The PDK used here is ASAP7 with modified .lib files: the timing, capacitance and power values were changed, while the .lef, .gds and wire RC files are unchanged. All results below are for the modified .lib, and differ from what the original PDK gives.

==> src/rtl/timer.sv <==
// timer: memory-mapped prescaled up-counter with compare match, one-shot mode and a level interrupt.
module timer #(
    parameter logic [31:0] BASE_ADDR = 32'h40A0
) (
    input  logic        clk,
    input  logic        reset_n,
    input  logic        select,
    input  logic [31:0] address,
    input  logic [31:0] write_data,
    input  logic [1:0]  mode,
    input  logic [1:0]  reqw,
    input  logic        reqs,
    output logic [31:0] read_data,
    output logic        irq
);
    localparam logic [31:0] OFF_CTRL    = 32'h00;
    localparam logic [31:0] OFF_STATUS  = 32'h04;
    localparam logic [31:0] OFF_PRESC   = 32'h08;
    localparam logic [31:0] OFF_COUNTER = 32'h0C;
    localparam logic [31:0] OFF_COMPARE = 32'h10;
    localparam logic [31:0] OFF_PSC_CNT = 32'h14;

    // CTRL bit positions
    localparam int EN      = 0;
    localparam int IRQ_EN  = 1;
    localparam int ONESHOT = 2;

    logic [2:0]  ctrl_q, ctrl_d;
    logic        ovf_q, ovf_d;
    logic [15:0] presc_q, presc_d;
    logic [31:0] counter_q, counter_d;
    logic [31:0] compare_q, compare_d;
    logic [15:0] psc_cnt_q, psc_cnt_d;

    logic [31:0] offset;
    logic [31:0] wmask;
    logic        wr;
    logic        wr_ctrl, wr_status, wr_presc, wr_counter, wr_compare;
    logic [2:0]  ctrl_wval;
    logic        en_rise;
    logic        tick;
    logic        hit;
    logic        unused;

    // The sign-extend request only matters to slaves that return narrow data.
    assign unused = reqs;

    // Address decode, write strobes and the byte/halfword/word merge mask.
    always_comb begin
        offset     = address - BASE_ADDR;
        wr         = select && (mode == 2'b10);
        wmask      = (reqw == 2'b00) ? 32'h0000_00FF :
                     (reqw == 2'b01) ? 32'h0000_FFFF : 32'hFFFF_FFFF;
        wr_ctrl    = wr && (offset == OFF_CTRL);
        wr_status  = wr && (offset == OFF_STATUS);
        wr_presc   = wr && (offset == OFF_PRESC);
        wr_counter = wr && (offset == OFF_COUNTER);
        wr_compare = wr && (offset == OFF_COMPARE);
        ctrl_wval  = (ctrl_q & ~wmask[2:0]) | (write_data[2:0] & wmask[2:0]);
        en_rise    = wr_ctrl && !ctrl_q[EN] && ctrl_wval[EN];
    end

    // Prescaler tick and compare match; a match only counts on a tick.
    always_comb begin
        tick = ctrl_q[EN] && (psc_cnt_q == presc_q);
        hit  = tick && (counter_q == compare_q);
    end

    // Prescale counter: free-runs while enabled, restarts on prescaler write or enable.
    always_comb begin
        psc_cnt_d = psc_cnt_q;
        if (ctrl_q[EN])
            psc_cnt_d = tick ? 16'd0 : psc_cnt_q + 16'd1;
        if (wr_presc || en_rise)
            psc_cnt_d = 16'd0;
    end

    // Main counter: advances on tick, clears on match, bus write takes priority.
    always_comb begin
        counter_d = counter_q;
        if (tick)
            counter_d = hit ? 32'd0 : counter_q + 32'd1;
        if (wr_counter)
            counter_d = (counter_q & ~wmask) | (write_data & wmask);
    end

    // Overflow flag: write-1-to-clear, but a same-cycle match keeps it set.
    always_comb begin
        ovf_d = ovf_q;
        if (wr_status && write_data[0])
            ovf_d = 1'b0;
        if (hit)
            ovf_d = 1'b1;
    end

    // Control, prescaler and compare registers; a CTRL write beats the one-shot stop.
    always_comb begin
        ctrl_d = ctrl_q;
        if (hit && ctrl_q[ONESHOT])
            ctrl_d[EN] = 1'b0;
        if (wr_ctrl)
            ctrl_d = ctrl_wval;
        presc_d   = wr_presc   ? (presc_q & ~wmask[15:0]) | (write_data[15:0] & wmask[15:0]) : presc_q;
        compare_d = wr_compare ? (compare_q & ~wmask) | (write_data & wmask) : compare_q;
    end

    // State registers with synchronous active-low reset overriding everything.
    always_ff @(posedge clk) begin
        if (!reset_n) begin
            ctrl_q    <= 3'd0;
            ovf_q     <= 1'b0;
            presc_q   <= 16'd0;
            counter_q <= 32'd0;
            compare_q <= 32'hFFFF_FFFF;
            psc_cnt_q <= 16'd0;
        end else begin
            ctrl_q    <= ctrl_d;
            ovf_q     <= ovf_d;
            presc_q   <= presc_d;
            counter_q <= counter_d;
            compare_q <= compare_d;
            psc_cnt_q <= psc_cnt_d;
        end
    end

    // Zero-latency read mux; unmapped offsets return zero.
    always_comb begin
        case (offset)
            OFF_CTRL:    read_data = {29'd0, ctrl_q};
            OFF_STATUS:  read_data = {31'd0, ovf_q};
            OFF_PRESC:   read_data = {16'd0, presc_q};
            OFF_COUNTER: read_data = counter_q;
            OFF_COMPARE: read_data = compare_q;
            OFF_PSC_CNT: read_data = {16'd0, psc_cnt_q};
            default:     read_data = 32'd0;
        endcase
        irq = ovf_q && ctrl_q[IRQ_EN];
    end
endmodule

==> config.mk <==
export PLATFORM = asap7
export DESIGN_NAME = timer
export DESIGN_NICKNAME = d
export VERILOG_FILES = /design/src/rtl/timer.sv
export SDC_FILE = /design/constraint.sdc
export NUM_CORES = 1
export LEC_CHECK = 0
export BUFFER_PORTS_ARGS = -buffer_cell BUFx2_ASAP7_75t_R
export CORE_MARGIN = 0.5
export CORE_UTILIZATION = 40
export CORNER = TC
export DETAILED_ROUTE_END_ITERATION = 7
export GPL_TIMING_DRIVEN = 1
export SLEW_MARGIN = 20
export SYNTH_ARGS = -nofsm -noshare
export SYNTH_HDL_FRONTEND = slang
export SYNTH_SLANG_ARGS = --single-unit
export TC_NLDM_LIB_FILES = /design/modified/asap7sc7p5t_AO_RVT_TT_nldm_211120.lib /design/modified/asap7sc7p5t_INVBUF_RVT_TT_nldm_220122.lib /design/modified/asap7sc7p5t_OA_RVT_TT_nldm_211120.lib /design/modified/asap7sc7p5t_SIMPLE_RVT_TT_nldm_211120.lib /design/modified/asap7sc7p5t_SEQ_RVT_TT_nldm_220123.lib
==> constraint.sdc <==
# times in ps, capacitances in fF
create_clock -name clk -period 803 [get_ports clk]
set_clock_uncertainty 10 [all_clocks]
set_input_delay 120.45 -clock clk [delete_from_list [all_inputs] [get_ports clk]]
set_output_delay 120.45 -clock clk [all_outputs]
set_load 2 [all_outputs]
==> asap7_excerpts/config.mk <==
# Some lines of asap7/config.mk
# A value set with ?= is a default, which the design's own settings replace.
export DONT_USE_CELLS          = *x1p*_ASAP7* *xp*_ASAP7*
export DONT_USE_CELLS          += SDF* ICG*
export MIN_ROUTING_LAYER       ?= M2
export MIN_CLK_ROUTING_LAYER   ?= M4
export MAX_ROUTING_LAYER       ?= M7
==> asap7_excerpts/tech.lef <==
# Some lines of asap7/lef/asap7_tech_1x_201209.lef
LAYER M1
  TYPE ROUTING ;
  DIRECTION VERTICAL ;
  PITCH 0.036 ;
  WIDTH 0.018 ;
END M1
LAYER M2
  TYPE ROUTING ;
  DIRECTION HORIZONTAL ;
  WIDTH 0.018 ;
  PITCH 0.045 0.036 ;
END M2
LAYER M3
  TYPE ROUTING ;
  DIRECTION VERTICAL ;
  PITCH 0.036 ;
  WIDTH 0.018 ;
END M3
LAYER M4
  TYPE ROUTING ;
  DIRECTION HORIZONTAL ;
  PITCH 0.048 ;
  WIDTH 0.024 ;
END M4
LAYER M5
  TYPE ROUTING ;
  DIRECTION VERTICAL ;
  PITCH 0.048 ;
  WIDTH 0.024 ;
END M5
LAYER M6
  TYPE ROUTING ;
  DIRECTION HORIZONTAL ;
  PITCH 0.064 ;
  WIDTH 0.032 ;
END M6
LAYER M7
  TYPE ROUTING ;
  DIRECTION VERTICAL ;
  PITCH 0.064 ;
  WIDTH 0.032 ;
  TYPE ROUTING ;
  DIRECTION VERTICAL ;
END M7
# Some lines of asap7/lef/asap7sc7p5t_28_R_1x_220121a.lef
SITE asap7sc7p5t
  CLASS CORE ;
  SIZE 0.054 BY 0.270 ;
END asap7sc7p5t
==> asap7_excerpts/setRC.tcl <==
# Some lines of asap7/setRC.tcl
# kohm/um and fF/um, for estimates until the routed wires are extracted.
set_layer_rc -layer M2 -resistance 4.62311E-02 -capacitance 1.84542E-01
set_layer_rc -layer M3 -resistance 3.63251E-02 -capacitance 1.53955E-01
set_layer_rc -layer M4 -resistance 2.03083E-02 -capacitance 1.89434E-01
set_layer_rc -layer M5 -resistance 1.93005E-02 -capacitance 1.71593E-01
set_layer_rc -layer M6 -resistance 1.18619E-02 -capacitance 1.76146E-01
set_layer_rc -layer M7 -resistance 1.25311E-02 -capacitance 1.47030E-01
set_wire_rc -signal -resistance 3.23151E-02 -capacitance 1.73323E-01
set_wire_rc -clock -resistance 5.13971E-02 -capacitance 1.44549E-01
==> asap7_excerpts/modified/cells.lib <==
/* modified .lib: these are not the original PDK's values */
/* An excerpt, not the whole library; the values are the modified ones that the flow read. Cells:
   for some kinds of gate, the type with the most total area after synthesis (run 1). It also covers
   part of the worst setup path after layout (run 1). Some of that path's arcs have their delay
   table, with only the index points near the path's slews and loads. Of an arc's conditions, only
   those that set its delay on the path are kept. The other tables are samples, cut to their first
   index points. All files have the units and conditions of the first. Everything else is left out.
   */
/* /design/modified/asap7sc7p5t_AO_RVT_TT_nldm_211120.lib (modified) */
library (asap7sc7p5t_AO_RVT_TT_nldm_211120) {
  delay_model : table_lookup;
  capacitive_load_unit (1,ff);
  leakage_power_unit : "1pW";
  time_unit : "1ps";
  voltage_unit : "1V";
  nom_voltage : 0.7;
  lu_table_template (delay_template_7x7_x1) {
    variable_1 : input_net_transition;
    variable_2 : total_output_net_capacitance;
  }
  cell (AO21x1_ASAP7_75t_R) {
    area : 0.08748;
    leakage_power () {
      value : 105.56;
    }
    pin (Y) {
      direction : output;
      function : "(A1 * A2) + (B)";
      max_capacitance : 46.08;
      timing () {
        related_pin : "A1";
        timing_sense : positive_unate;
        timing_type : combinational;
        cell_rise (delay_template_7x7_x1) {
          index_1 ("5, 10");
          index_2 ("0.72, 1.44");
          values ( \
            "21.877, 26.171", \
            "23.3307, 27.6225" \
          );
        }
      }
    }
    pin (A1) {
      direction : input;
      capacitance : 0.800676;
    }
    pin (A2) {
      direction : input;
      capacitance : 0.820829;
    }
    pin (B) {
      direction : input;
      capacitance : 0.821861;
    }
  }
}
/* /design/modified/asap7sc7p5t_INVBUF_RVT_TT_nldm_220122.lib (modified) */
library (asap7sc7p5t_INVBUF_RVT_TT_nldm_211120) {
  lu_table_template (delay_template_7x7_x1) {
    variable_1 : input_net_transition;
    variable_2 : total_output_net_capacitance;
  }
  cell (BUFx12f_ASAP7_75t_R) {
    area : 0.26244;
    pin (Y) {
      direction : output;
      function : "A";
      max_capacitance : 368.64;
      timing () {
        related_pin : "A";
        timing_sense : positive_unate;
        timing_type : combinational;
        cell_rise (delay_template_7x7_x1) {
          index_1 ("5, 10, 20");
          index_2 ("5.76, 11.52, 23.04");
          values ( \
            "26.8796, 31.4621, 39.4213", \
            "30.021, 34.5982, 42.5658", \
            "35.7434, 40.2987, 48.272" \
          );
        }
      }
    }
    pin (A) {
      direction : input;
      capacitance : 2.31945;
    }
  }
  cell (BUFx2_ASAP7_75t_R) {
    area : 0.0729;
    leakage_power () {
      value : 133.697;
    }
    pin (Y) {
      direction : output;
      function : "A";
      max_capacitance : 92.16;
    }
    pin (A) {
      direction : input;
      capacitance : 0.528936;
    }
  }
  cell (INVx1_ASAP7_75t_R) {
    area : 0.04374;
    leakage_power () {
      value : 30.6953;
    }
    pin (Y) {
      direction : output;
      function : "!A";
      max_capacitance : 46.08;
      timing () {
        related_pin : "A";
        timing_sense : negative_unate;
        timing_type : combinational;
        cell_rise (delay_template_7x7_x1) {
          index_1 ("5, 10, 20");
          index_2 ("0.72, 1.44, 2.88");
          values ( \
            "11.5349, 16.4349, 26.0111", \
            "14.5279, 19.3986, 28.9125", \
            "19.3606, 25.4986, 35.3449" \
          );
        }
      }
    }
    pin (A) {
      direction : input;
      capacitance : 0.725316;
    }
  }
}
/* /design/modified/asap7sc7p5t_OA_RVT_TT_nldm_211120.lib (modified) */
library (asap7sc7p5t_OA_RVT_TT_nldm_211120) {
  lu_table_template (delay_template_7x7_x1) {
    variable_1 : input_net_transition;
    variable_2 : total_output_net_capacitance;
  }
  power_lut_template (power_template_7x7_x1) {
    variable_1 : input_transition_time;
    variable_2 : total_output_net_capacitance;
  }
  cell (OA211x2_ASAP7_75t_R) {
    area : 0.11664;
    pin (Y) {
      direction : output;
      function : "(A1 * B * C) + (A2 * B * C)";
      max_capacitance : 92.16;
      timing () {
        related_pin : "B";
        timing_sense : positive_unate;
        timing_type : combinational;
        when : "(A1 * A2 * C)";
        cell_fall (delay_template_7x7_x1) {
          index_1 ("10, 20, 40");
          index_2 ("1.44, 2.88");
          values ( \
            "67.7771, 75.2157", \
            "73.8499, 81.2526", \
            "87.8192, 95.124" \
          );
        }
      }
    }
    pin (A1) {
      direction : input;
      capacitance : 0.571068;
    }
    pin (A2) {
      direction : input;
      capacitance : 0.604782;
    }
    pin (B) {
      direction : input;
      capacitance : 0.46076;
    }
    pin (C) {
      direction : input;
      capacitance : 0.473211;
    }
  }
  cell (OA22x2_ASAP7_75t_R) {
    area : 0.1458;
    pin (Y) {
      direction : output;
      function : "(A1 * B1) + (A1 * B2) + (A2 * B1) + (A2 * B2)";
      max_capacitance : 92.16;
      timing () {
        related_pin : "A2";
        timing_sense : positive_unate;
        timing_type : combinational;
        when : "(!A1 * B1 * !B2)";
        cell_fall (delay_template_7x7_x1) {
          index_1 ("20, 40");
          index_2 ("1.44, 2.88");
          values ( \
            "53.7733, 60.4655", \
            "64.9272, 71.6787" \
          );
        }
      }
    }
    pin (A1) {
      direction : input;
      capacitance : 0.640265;
    }
    pin (A2) {
      direction : input;
      capacitance : 0.68546;
    }
    pin (B1) {
      direction : input;
      capacitance : 0.585178;
    }
    pin (B2) {
      direction : input;
      capacitance : 0.648951;
    }
  }
  cell (OAI21x1_ASAP7_75t_R) {
    area : 0.11664;
    leakage_power () {
      value : 121.874;
    }
    pin (Y) {
      direction : output;
      function : "(!A1 * !A2) + (!B)";
      max_capacitance : 46.08;
      internal_power () {
        related_pin : "B";
        when : "(!A1 * A2)";
        rise_power (power_template_7x7_x1) {
          index_1 ("5, 10");
          index_2 ("0.72, 1.44");
          values ( \
            "0.445421, 0.450205", \
            "0.432447, 0.441111" \
          );
        }
      }
    }
    pin (A1) {
      direction : input;
      capacitance : 1.30151;
    }
    pin (A2) {
      direction : input;
      capacitance : 1.11442;
    }
    pin (B) {
      direction : input;
      capacitance : 1.46331;
    }
  }
}
/* /design/modified/asap7sc7p5t_SIMPLE_RVT_TT_nldm_211120.lib (modified) */
library (asap7sc7p5t_SIMPLE_RVT_TT_nldm_211120) {
  lu_table_template (delay_template_7x7_x1) {
    variable_1 : input_net_transition;
    variable_2 : total_output_net_capacitance;
  }
  power_lut_template (power_template_7x7_x1) {
    variable_1 : input_transition_time;
    variable_2 : total_output_net_capacitance;
  }
  cell (AND2x2_ASAP7_75t_R) {
    area : 0.08748;
    leakage_power () {
      value : 128.816;
    }
    pin (Y) {
      direction : output;
      function : "(A * B)";
      max_capacitance : 92.16;
      timing () {
        related_pin : "A";
        timing_sense : positive_unate;
        timing_type : combinational;
        cell_rise (delay_template_7x7_x1) {
          index_1 ("5, 10");
          index_2 ("1.44, 2.88, 5.76");
          values ( \
            "30.6097, 36.2541, 46.0607", \
            "32.5177, 38.1451, 47.9895" \
          );
        }
      }
    }
    pin (A) {
      direction : input;
      capacitance : 0.478493;
    }
    pin (B) {
      direction : input;
      capacitance : 0.521059;
    }
  }
  cell (NAND2x1_ASAP7_75t_R) {
    area : 0.08748;
    leakage_power () {
      value : 79.3749;
    }
    pin (Y) {
      direction : output;
      function : "(!A) + (!B)";
      max_capacitance : 46.08;
      timing () {
        related_pin : "A";
        timing_sense : negative_unate;
        timing_type : combinational;
        cell_rise (delay_template_7x7_x1) {
          index_1 ("5, 10");
          index_2 ("0.72, 1.44");
          values ( \
            "14.8393, 19.0781", \
            "17.2923, 21.6702" \
          );
        }
      }
    }
    pin (A) {
      direction : input;
      capacitance : 1.02979;
    }
    pin (B) {
      direction : input;
      capacitance : 1.02994;
    }
  }
  cell (NOR2x1_ASAP7_75t_R) {
    area : 0.08748;
    leakage_power () {
      value : 60.7265;
    }
    pin (Y) {
      direction : output;
      function : "(!A * !B)";
      max_capacitance : 46.08;
    }
    pin (A) {
      direction : input;
      capacitance : 1.34182;
    }
    pin (B) {
      direction : input;
      capacitance : 1.36302;
    }
  }
  cell (NOR3x2_ASAP7_75t_R) {
    area : 0.2916;
    pin (Y) {
      direction : output;
      function : "(!A * !B * !C)";
      max_capacitance : 92.16;
      timing () {
        related_pin : "B";
        timing_sense : negative_unate;
        timing_type : combinational;
        cell_fall (delay_template_7x7_x1) {
          index_1 ("40, 80");
          index_2 ("1.44, 2.88");
          values ( \
            "36.2456, 42.2196", \
            "48.4073, 56.8542" \
          );
        }
      }
    }
    pin (A) {
      direction : input;
      capacitance : 3.56822;
    }
    pin (B) {
      direction : input;
      capacitance : 3.48955;
    }
    pin (C) {
      direction : input;
      capacitance : 3.21906;
    }
  }
  cell (OR3x1_ASAP7_75t_R) {
    area : 0.08748;
    leakage_power () {
      value : 88.9079;
    }
    pin (Y) {
      direction : output;
      function : "(A) + (B) + (C)";
      max_capacitance : 46.08;
    }
    pin (A) {
      direction : input;
      capacitance : 0.751216;
    }
    pin (B) {
      direction : input;
      capacitance : 0.702389;
    }
    pin (C) {
      direction : input;
      capacitance : 0.702752;
    }
  }
  cell (OR4x1_ASAP7_75t_R) {
    area : 0.10206;
    pin (Y) {
      direction : output;
      function : "(A) + (B) + (C) + (D)";
      max_capacitance : 46.08;
      timing () {
        related_pin : "C";
        timing_sense : positive_unate;
        timing_type : combinational;
        cell_fall (delay_template_7x7_x1) {
          index_1 ("20, 40");
          index_2 ("2.88, 5.76");
          values ( \
            "54.1932, 66.2324", \
            "58.3728, 70.3879" \
          );
        }
      }
    }
    pin (A) {
      direction : input;
      capacitance : 0.757142;
    }
    pin (B) {
      direction : input;
      capacitance : 0.700856;
    }
    pin (C) {
      direction : input;
      capacitance : 0.695677;
    }
    pin (D) {
      direction : input;
      capacitance : 0.720385;
    }
  }
  cell (XOR2x2_ASAP7_75t_R) {
    area : 0.16038;
    leakage_power () {
      value : 150.756;
    }
    pin (Y) {
      direction : output;
      function : "(A * !B) + (!A * B)";
      max_capacitance : 92.16;
      timing () {
        related_pin : "A";
        timing_sense : positive_unate;
        timing_type : combinational;
        when : "!B";
        cell_rise (delay_template_7x7_x1) {
          index_1 ("5, 10, 20");
          index_2 ("1.44, 2.88");
          values ( \
            "33.3721, 39.0319", \
            "35.1197, 40.7756", \
            "38.3602, 43.9897" \
          );
        }
      }
      internal_power () {
        related_pin : "B";
        when : "!A";
        rise_power (power_template_7x7_x1) {
          index_1 ("5, 10");
          index_2 ("1.44, 2.88, 5.76");
          values ( \
            "0.16637, 0.171573, 0.178224", \
            "0.164015, 0.169505, 0.176249" \
          );
        }
      }
    }
    pin (A) {
      direction : input;
      capacitance : 0.884004;
    }
    pin (B) {
      direction : input;
      capacitance : 0.93315;
    }
  }
}
/* /design/modified/asap7sc7p5t_SEQ_RVT_TT_nldm_220123.lib (modified) */
library (asap7sc7p5t_SEQ_RVT_TT_nldm_220123) {
  lu_table_template (delay_template_7x7) {
    variable_1 : input_net_transition;
    variable_2 : total_output_net_capacitance;
  }
  power_lut_template (passive_power_template_7x1) {
    variable_1 : input_transition_time;
  }
  cell (DFFHQNx1_ASAP7_75t_R) {
    area : 0.2916;
    leakage_power () {
      value : 147.032;
    }
    pin (QN) {
      direction : output;
      function : "IQN";
      max_capacitance : 46.08;
      timing () {
        related_pin : "CLK";
        timing_sense : non_unate;
        timing_type : rising_edge;
        cell_rise (delay_template_7x7) {
          index_1 ("5, 10, 20");
          index_2 ("0.72, 1.44");
          values ( \
            "84.3941, 93.1653", \
            "87.5003, 96.2815", \
            "93.3653, 102.149" \
          );
        }
      }
    }
    pin (CLK) {
      direction : input;
      capacitance : 0.688367;
      internal_power () {
        when : "(!D * !QN)";
        fall_power (passive_power_template_7x1) {
          index_1 ("5, 10, 20");
          values ( \
            "0.510715, 0.50766, 0.50241" \
          );
        }
      }
    }
    pin (D) {
      direction : input;
      capacitance : 0.810292;
    }
    ff (IQN,IQNN) {
      clocked_on : "CLK";
      next_state : "!D";
    }
  }
}
(results with the modified .lib)
# Cells and area after synthesis (run 1), for the excerpt's cell types
# synth_cell_usage
cell	n	area_um2
DFFHQNx1	100	29.160
XOR2x2	49	7.859
OAI21x1	46	5.365
NAND2x1	50	4.374
NOR2x1	50	4.374
AND2x2	47	4.112
BUFx2	53	3.864
OR3x1	37	3.237
OA211x2	21	2.449
OR4x1	24	2.449
AO21x1	27	2.362
INVx1	51	2.231
NOR3x2	3	0.875
BUFx12f	1	0.262
OA22x2	1	0.146
types not in the excerpt (31)	261	30.910
all cells	821	104.028

# Cell delays on the worst setup path of the routed design (run 1)
# Loads are pin plus wire capacitance. Wire resistance can move a delay away from a plain table lookup.
# layout_launch
path_type	in2out
input_arrival_ps	120.4
# layout_path_arcs
cell	arc	edges	input_wire_delay_ps	input_transition_ps	fanout	load_cap_fF	arc_delay_ps
BUFx12f	A->Y	rise->rise	0.1	0.5	2	1.67	20.8
OA21x2	B->Y	rise->rise	0.2	10.7	3	3.86	53.1
OA31x2	A3->Y	rise->rise	0.4	42.2	5	6.91	88.8
NOR3x2	B->Y	rise->fall	1.3	69.6	2	2.12	48.9
BUFx3	A->Y	fall->fall	0.2	46.3	1	0.94	50.9
OR3x1	B->Y	fall->fall	0.1	14.9	4	3.47	44.8
OR4x1	C->Y	fall->fall	0.7	34.6	3	3.28	58.8
OA22x2	A2->Y	fall->fall	0.2	35.6	1	1.33	61.9
OA211x2	B->Y	fall->fall	0.2	25.1	1	1.99	80.1
OAI21x1	B->Y	fall->rise	0.3	32.1	1	0.68	22.0
BUFx3	A->Y	rise->rise	0.0	53.0	1	2.16	51.5
# layout_path_end
arrival_time_ps	705.8
t_required_ps	672.6
path_slack_ps	-33.3

(results with the modified .lib)
==> results.json, run 1 <==
{
  "outcome": "complete, but fails checks",
  "violations": "setup timing",
  "wl_m4_um": 167,
  "drive_gt1_frac": 0.468,
  "fmax_mhz": 1200,
  "clk-insertion-delay-late_ps": 140,
  "syn-mean-instance-area_um2": 0.127,
  "placedCellCount": 1051,
  "grt_remaining_overflow": 0,
  "ys_ff_latch": 100,
  "start_kind": "primary input",
  "io_buffers": 103,
  "syn_nets": 893,
  "final_core_util": 0.478,
  "clock_path_buffers": 2,
  "maxUsedRoutingLayer": "M5",
  "placed_area_um2": 117,
  "path_clk_slew_ps": 75,
  "drv_cap": 0,
  "cp_max_fo": 5,
  "r2r_setup_slack_ps": 72,
  "grt_usage": 0.0994,
  "slew_headroom": 0.487,
  "worstHoldStart": "write_data[16]",
  "fin_ws_ps": -33.3,
  "report.final.hold_viol_count": 0,
  "path_cells": "BUFx12f, OA21x2, OA31x2, NOR3x2, BUFx3, OR3x1, OR4x1, OA22x2, OA211x2, OAI21x1, BUFx3",
  "ir_drop_uv": 1560,
  "required_ps": 673,
  "cts_root_buf": "BUFx4",
  "rsz0062_at_grt": "yes",
  "grt_pass1_wl_um": 3750,
  "syn_area_um2": 104,
  "die_w_um": 17.1,
  "synthToLayoutAreaGrowth_pct": 17.5,
  "pin_count": 105,
  "finalNonFillerCells": 1085,
  "netlist.area_leader.share": 0.280,
  "critPathLaunch": "address[7]",
  "r2r-start": "psc_cnt_q[2]",
  "drt_iter0_drc": 158,
  "firstDrtPassIters": 5,
  "yosys.cell_types.count": 46,
  "final_nets": 1034,
  "wl_per_cell_um": 2.26,
  "die_h_um": 17.1,
  "yosys.area.top_type": "DFFHQNx1",
  "numCtsBuffers": 9,
  "start_util": 0.407,
  "ctsHtreeMaxLevel": 3,
  "powerDensity_nw_per_um2": 2230,
  "end_kind": "output pin",
  "tightest_slew_ps": 164,
  "syn_inst": 821,
  "cpMaxStageDelayCell": "OA31x2",
  "drt-total-wl_um": 2460,
  "fin_crit_sh": 1.04,
  "num_rows": 59,
  "wl_m2_um": 1070,
  "route.m3.wl_um": 1160,
  "period_needed_ps": 836,
  "ys_top_cells_by_area": "DFFHQNx1 (28%), XOR2x2 (7.6%), OAI21x1 (5.2%)",
  "cts.sinks": 100,
  "arrival_ps": 706,
  "p_leak_nw": 110,
  "antenna_cells": 0,
  "seq_area_frac_synth": 0.280,
  "final_antenna_net_count": 0,
  "min_path_type": "primary input to flop",
  "vias": 8170,
  "yosys_warnings": 1,
  "crit_type": "primary input to output pin",
  "fin_area_um2": 122,
  "grt_max_degree": 47,
  "crit_top_cell": "BUFx3",
  "gp_congestion": 0.560,
  "die-area_um2": 293,
  "synthArstFlopShare": 0,
  "place.detailed.hpwl_um": 1890,
  "viasPerCell": 7.53,
  "synth_ff_type": "DFFHQNx1",
  "total_power_mw": 0.272,
  "setup-violations-final": 19,
  "drc_errors": 0,
  "finalMaxSlewViolations": 0,
  "cts_tree": "done",
  "grt_pass1_vias": 7325,
  "slowest_delay_ps": 89,
  "core-area_um2": 255
}
## final timing paths
path,to,depth (start not counted)
hold / removal,compare_q[16],3
setup / recovery,read_data[2],11
setup reg to reg,counter_q[8],8
hold reg to reg,compare_q[31],2
## critical path, delay by kind of cell
| kind | cells | cell delay (ps) |
|---|---|---|
| compound gates | 5 | 306 |
| simple gates | 3 | 152 |
| buf+inv | 3 | 123 |
## cells in the mapped netlist, types with 3 or more instances
cell,instances
OR4x1,24
OAI22x1,20
OA31x2,3
BUFx3,8
AND2x2,47
OR3x1,37
AO22x1,3
BUFx2,53
NOR3x2,3
OR5x1,12
XOR2x2,49
OA211x2,21
NOR3x1,4
DFFHQNx1,100
OR2x2,27
INVx1,51
AND5x1,6
AND3x1,44
AOI21x1,4
AND4x2,5
AND4x1,10
NAND2x1,50
BUFx4f,4
AO32x1,13
OAI21x1,46
NOR2x1,50
AO21x1,27
OA21x2,43
OA222x2,14
OR4x2,5
XNOR2x2,7
AO221x1,14
BUFx6f,4
## area by class of cell
cell class / count / area, µm²
fillers: 1340 / 133
flip-flops and latches: 100 / 29.2
inverters: 51 / 2.25
repair buffers: 198 / 18.0
clock inverters: 7 / 1.14
clock buffers: 9 / 0.919
multi-input cells: 602 / 67.3
well taps: 118 / 3.44
## layer usage
layer,vias to the layer above,track usage
M1,3231,-
M2,4465,0.253
M3,403,0.190
M4,71,0.0192
M5,0,0.0232
M6,0,0
M7,-,0
## state kept, by name, summed over array words and instances (netlist names)
name,count
presc_q,16
counter_q,32
compare_q,32
ctrl_q,3
ovf_q,1
psc_cnt_q,16
## cell usage in the layout (no fill, tap or decap), drive strengths merged, types with 15 or more instances in the layout
| cell type | count |
|---|---|
| BUF | 207 |
| DFFHQN | 100 |
| INV | 57 |
| NOR2 | 51 |
| NAND2 | 51 |
| XOR2 | 49 |
| AND2 | 48 |
| OAI21 | 46 |
| AND3 | 44 |
| OA21 | 43 |
| OR3 | 37 |
| OR4 | 29 |
| OR2 | 28 |
| AO21 | 27 |
| OA211 | 21 |
| OAI22 | 20 |
| AO221 | 15 |
| AND4 | 15 |
## power breakdown
part | leakage [nW] | internal (mW) | switching [mW]
registers | 13.8 | 0.130 | 0.00000000121
clock network | 1.85 | 0.0343 | 0.0796
logic | 94.5 | 0.0130 | 0.0151
total | 110 | 0.178 | 0.0947
## what timing repair did
action                                  CTS  global route
setup buffers                             5             1
resized for setup                        43             8
cloned                                    2             0
pin swaps                                18            10
hold buffers                              1             9
endpoints found under the setup margin   32            32
hold endpoints to repair                  1             9
## cells by family (layout without fill, tap and decap cells)
group                     Yosys count  in the layout  share of synthesized area
AOI/OAI and AO/OA                 215            216                      0.253
xor gates and xnor gates           56             56                     0.0863
buffers and inverters             121            265                     0.0779
DFF                               100            100                      0.280
and+or+nand+nor                   329            330                      0.302
## stage by stage
stage / setup TNS (ps) / worst slack, ps / hold WS (ps)
finish: -451 / -33.3 / 5.86
CTS: -523 / -41.7 / 0.379
global route: -847 / -47.6 / 0.132
global placement: -2205 / -76.2 / 122
floorplan: 0 / 0.364 / 117
detailed placement: -2406 / -79.7 / 123
(Power assumes the default switching activity.)
==> run 2: changes to the inputs <==
--- a/config.mk
+++ b/config.mk
@@ -6,11 +6,11 @@
 export NUM_CORES = 1
 export LEC_CHECK = 0
 export BUFFER_PORTS_ARGS = -buffer_cell BUFx2_ASAP7_75t_R
-export CORE_MARGIN = 0.5
 export CORE_UTILIZATION = 40
 export CORNER = TC
 export DETAILED_ROUTE_END_ITERATION = 7
 export GPL_TIMING_DRIVEN = 1
+export HOLD_SLACK_MARGIN = 10.0
 export SLEW_MARGIN = 20
 export SYNTH_ARGS = -nofsm -noshare
 export SYNTH_HDL_FRONTEND = slang
(results with the modified .lib)
==> run 2 against run 1 <==
The run still ends with setup timing unresolved. Setup slack worse by 17 ps. Flip-flop and latch count unchanged. Sequential power about the same. Die area up 12%. Power down 1.7%. Critical path depth up 1. Cell area up 1.1%. Largest cell class unchanged. First-iteration DRC count up 3.2%. Register-to-register slack worse by 24 ps. Final cell count up 1.3%.
==> results.json, run 2 (synthesis results as in run 1) <==
{
  "setup-violations-final": 16,
  "drive_gt1_frac": 0.478,
  "grt_pass1_vias": 7478,
  "start_util": 0.406,
  "start_kind": "primary input",
  "die_h_um": 18.1,
  "grt_remaining_overflow": 0,
  "cpMaxStageDelayCell": "OA31x2",
  "drt-total-wl_um": 2530,
  "violations": "setup timing",
  "setup-tns-final_ps": -572,
  "clk-insertion-delay-late_ps": 139,
  "clock_path_buffers": 2,
  "drv_cap": 0,
  "period_needed_ps": 854,
  "placedCellCount": 1053,
  "slew_headroom": 0.374,
  "place.detailed.hpwl_um": 1940,
  "worstHoldStart": "write_data[13]",
  "report.final.hold_viol_count": 0,
  "tightest_slew_ps": 200,
  "end_kind": "output pin",
  "r2r-end": "counter_q[15]",
  "crit_type": "primary input to output pin",
  "hold_ws_ps": 19.8,
  "outcome": "complete, but fails checks",
  "cts_tree": "done",
  "final_nets": 1048,
  "p_leak_nw": 113,
  "grt_max_degree": 47,
  "hold_end": "compare_q[13]",
  "final_cell_mix": "DFFHQNx1 (100), BUFx3 (93), BUFx2 (92)",
  "die_w_um": 18.1,
  "cts.sinks": 100,
  "grt_usage": 0.0927,
  "ctsHtreeMaxLevel": 3,
  "r2r_setup_slack_ps": 49,
  "arrival_ps": 723,
  "vias": 8207,
  "r2r_cells": 9,
  "drc_errors": 0,
  "cp_max_fo": 5,
  "final_core_util": 0.482,
  "path_buf_inv": 4,
  "crit_family": "simple AND/OR/NAND/NOR gates",
  "num_rows": 59,
  "io_buffers": 103,
  "synthToLayoutAreaGrowth_pct": 18.7,
  "fin_ws_ps": -50.6,
  "numCtsBuffers": 9,
  "viasPerCell": 7.47,
  "required_ps": 673,
  "drt_iter0_drc": 163,
  "rsz0062_at_grt": "yes",
  "finalNonFillerCells": 1099,
  "ir_drop_uv": 1020,
  "firstDrtPassIters": 4,
  "slowest_delay_ps": 89,
  "min_delay_path_depth": 3,
  "pin_count": 105,
  "powerDensity_nw_per_um2": 2170,
  "fin_crit_sh": 1.06,
  "wl_per_cell_um": 2.30,
  "path_clk_slew_ps": 71,
  "antenna_cells": 0,
  "final_antenna_net_count": 0,
  "final_common_cell": "DFFHQNx1",
  "gp_congestion": 0.574,
  "path_cells": "BUFx12f, OA21x2, OA31x2, BUFx3, OR2x6, AND4x2, AND3x1, AND4x2, BUFx6f, AND2x4, AO221x1, BUFx3",
  "die-area_um2": 329,
  "min_path_type": "primary input to flop",
  "r2r-start": "psc_cnt_q[1]",
  "cts_root_buf": "BUFx4",
  "core-area_um2": 256,
  "grt_pass1_wl_um": 3890,
  "top_regs": "compare_q x32, counter_q x32",
  "finalMaxSlewViolations": 0,
  "fmax_mhz": 1170
}
[run 2: changes by cell type in the layout (fill, tap and decap cells not counted), moves of 2 or more]
| cell | before | now |
|---|---|---|
| OR4x2 | 5 | 7 |
| AND2x2 | 47 | 45 |
| AND2x4 | 1 | 3 |
| OR4x1 | 24 | 22 |
| BUFx2 | 80 | 92 |
| BUFx12f | 3 | 5 |
[run 2: timing repair]
item	CTS	global route
hold buffers	14	7
endpoints found under the hold margin	14	7
gates cloned	2	2
setup buffers	5	0
pin swaps	9	7
resized for setup	39	20
setup endpoints to repair	30	32
[run 2: final cells by class]
class / count / area (µm²)
sequential: 100 / 29.2
multi-input combinational: 602 / 67.4
inverter: 51 / 2.25
fill: 1352 / 133
tap: 118 / 3.44
timing repair buffer: 212 / 19.3
clock buffer: 9 / 0.919
clock inverter: 7 / 1.02
[run 2: layer usage]
layer  up-vias  wire, µm  GRT usage
M7           -         0          0
M6           0         0          0
M5           0        73     0.0220
M4          72       212     0.0244
M3         428      1200      0.177
M2        4448      1050      0.230
M1        3259         -          -
[run 2: worst min-delay path, stage by stage]
cell	delay (ps)
BUFx2	34
OR2x2	29
AO21x1	27
[run 2: worst max-delay path by stage]
stage / endpoint / cells after the start / start
6_report: read_data[0] / 12 / address[7]
5_1_grt: read_data[0] / 12 / address[7]
4_1_cts: read_data[15] / 11 / address[7]
3_5_place_dp: read_data[15] / 11 / address[7]
3_3_place_gp: read_data[0] / 12 / address[5]
2_1_floorplan: read_data[10] / 10 / address[15]
[run 2: per-stage QoR]
step | area, µm² | total power [mW] | setup slack [ps]
after floorplan | 104 | 0.147 | 0.364
after global placement | 117 | 0.161 | -66.1
after detailed placement | 117 | 0.161 | -72.8
after CTS | 122 | 0.269 | -44.9
after global routing | 124 | 0.274 | -67.3
final | 124 | 0.268 | -50.6
[run 2: where the power goes]
| group | switching [mW] | total, mW | internal, mW |
|---|---|---|---|
| clock network | 0.0769 | 0.109 | 0.0321 |
| logic | 0.0153 | 0.0286 | 0.0132 |
| registers | 0.00000000104 | 0.130 | 0.130 |
| total | 0.0922 | 0.268 | 0.176 |
==> run 3: changes to the inputs <==
--- a/config.mk
+++ b/config.mk
@@ -11,6 +11,7 @@
 export DETAILED_ROUTE_END_ITERATION = 7
 export GPL_TIMING_DRIVEN = 1
 export HOLD_SLACK_MARGIN = 10.0
+export SKIP_LAST_GASP = 1
 export SLEW_MARGIN = 20
 export SYNTH_ARGS = -nofsm -noshare
 export SYNTH_HDL_FRONTEND = slang
(results with the modified .lib)
==> run 3 against run 2 <==
The flow still finishes with violations (setup timing). Core utilization is 0.068 points lower. Power about the same. Hold slack improved by 1.1 ps. Setup slack improved by 0.28 ps. Cell area is 0.14% lower. Clock-buffer cell count stayed put. Final cell count is the same. Combinational power about the same. Flip-flop and latch count is the same. Critical path type unchanged. Highest routed layer unchanged.
==> results.json, run 3 (synthesis results as in run 1) <==
{
  "outcome": "complete, but fails checks",
  "violations": "setup timing",
  "top_regs": "compare_q x32, counter_q x32",
  "pwr-share-clk": 0.407,
  "core-area_um2": 256,
  "r2r-end": "counter_q[15]",
  "ir_drop_uv": 1020,
  "report.final.hold_viol_count": 0,
  "pin_count": 105,
  "grt_remaining_overflow": 0,
  "powerDensity_nw_per_um2": 2170,
  "slew_headroom": 0.373,
  "die-area_um2": 329,
  "fin_crit_sh": 1.06,
  "end_kind": "output pin",
  "r2r_cells": 9,
  "power.internal_mw": 0.176,
  "dp_slack_ps": -72.8,
  "firstDrtPassIters": 4,
  "grt_pass1_vias": 7480,
  "cp_max_fo": 5,
  "required_ps": 673,
  "rsz0062_at_grt": "yes",
  "final_core_util": 0.481,
  "wl_m4_um": 208,
  "antenna_cells": 0,
  "crit_type": "primary input to output pin",
  "path_cells": "BUFx12f, OA21x2, OA31x2, BUFx3, OR2x6, AND4x2, AND3x1, AND4x2, BUFx6f, AND2x4, AO221x1, BUFx3",
  "num_rows": 59,
  "drt_iter0_drc": 161,
  "switchingPower_mw": 0.0921,
  "grt_pass1_wl_um": 3890,
  "cts_tree": "done",
  "setup-tns-final_ps": -571,
  "path_clk_slew_ps": 71,
  "final_antenna_net_count": 0,
  "final_cell_mix": "DFFHQNx1 (100), BUFx2 (96), BUFx3 (89)",
  "start_kind": "primary input",
  "fmax_mhz": 1170,
  "r2r-start": "psc_cnt_q[1]",
  "drt-total-wl_um": 2540,
  "period_needed_ps": 853,
  "critPathLaunch": "address[7]",
  "min_delay_path_depth": 3,
  "die_h_um": 18.1,
  "place.detailed.hpwl_um": 1940,
  "die_w_um": 18.1,
  "start_util": 0.406,
  "viasPerCell": 7.49,
  "multi_input_area_um2": 67.4,
  "route.m3.wl_um": 1200,
  "synthToLayoutAreaGrowth_pct": 18.6,
  "p_sw_frac": 0.344,
  "finalNonFillerCells": 1099,
  "ctsHtreeMaxLevel": 3,
  "final-seq-area_um2": 29.2,
  "drc_errors": 0,
  "endpoint": "read_data[0]",
  "cpMaxStageDelayCell": "OA31x2",
  "arrival_ps": 723,
  "clk-insertion-delay-late_ps": 139,
  "vias": 8227,
  "final_nets": 1048,
  "gp_congestion": 0.574,
  "pwr-share-seq": 0.486,
  "final_common_cell": "DFFHQNx1",
  "setup-violations-final": 16,
  "r2r_setup_slack_ps": 49,
  "finalMaxSlewViolations": 0,
  "min_path_type": "primary input to flop",
  "wl_m2_um": 1050,
  "drv_cap": 0,
  "tightest_slew_ps": 201,
  "slowest_delay_ps": 89,
  "cts_root_buf": "BUFx4",
  "pwr-share-comb": 0.107,
  "wl_per_cell_um": 2.31,
  "clock_path_buffers": 2,
  "fin_ws_ps": -50.3,
  "n_fill_cell": 1352,
  "io_buffers": 103,
  "grt_max_degree": 47,
  "placedCellCount": 1053,
  "cts.sinks": 100,
  "p_leak_nw": 112,
  "drive_gt1_frac": 0.478,
  "numCtsBuffers": 9,
  "grt_usage": 0.0927
}
-- run 3: metrics by stage --
| step | power (mW) | hold slack, ps | instance area (µm²) |
|---|---|---|---|
| 2_1_floorplan | 0.147 | 117 | 104 |
| 3_3_place_gp | 0.161 | 120 | 117 |
| 3_5_place_dp | 0.161 | 121 | 117 |
| 4_1_cts | 0.269 | 10.2 | 122 |
| 5_1_grt | 0.274 | 10.9 | 123 |
| 6_report | 0.268 | 20.9 | 123 |
-- run 3: how the worst min path moves through the flow --
stage	from	to	slack (ps)
2_1_floorplan	compare_q[31]	compare_q[31]	117
3_3_place_gp	compare_q[31]	compare_q[31]	120
3_5_place_dp	compare_q[31]	compare_q[31]	121
4_1_cts	write_data[15]	compare_q[15]	10
5_1_grt	write_data[13]	compare_q[13]	11
6_report	write_data[13]	compare_q[13]	21
-- run 3: area by class of cell --
type	instances	area share
multi-input combinational	602	0.547
sequential	100	0.236
timing repair buffer	212	0.155
tap	118	0.0279
inverter	51	0.0182
clock inverter	7	0.00828
clock buffer	9	0.00745
-- run 3: repair_timing --
action	4_1_cts	5_1_grt
resized for setup	27	28
hold buffers	14	7
cloned	2	2
setup buffers	5	0
pin swaps	9	7
endpoints found under the setup margin	30	32
hold endpoints to repair	14	7
-- run 3: critical path: cells and delay by family --
kind	cells	cell delay, ps
and+or+nand+nor	5	248
AOI/OAI and AO/OA	3	181
buffers and inverters	4	169
-- run 3: layer usage --
metal  vias to the layer above  GRT usage  share of wire
M1                        3259          -              -
M2                        4487      0.230           0.42
M3                         409      0.177           0.47
M4                          72     0.0242          0.082
M5                           0     0.0220          0.029
M6                           0          0              0
M7                           -          0              0
-- run 3: power by group through the flow --
stage                     Combinational, mW  Sequential [mW]  Clock, mW
after floorplan                      0.0117            0.136          0
after global placement               0.0253            0.136          0
after detailed placement             0.0254            0.136          0
after CTS                            0.0281            0.130      0.111
after global routing                 0.0299            0.130      0.114
final                                0.0286            0.130      0.109
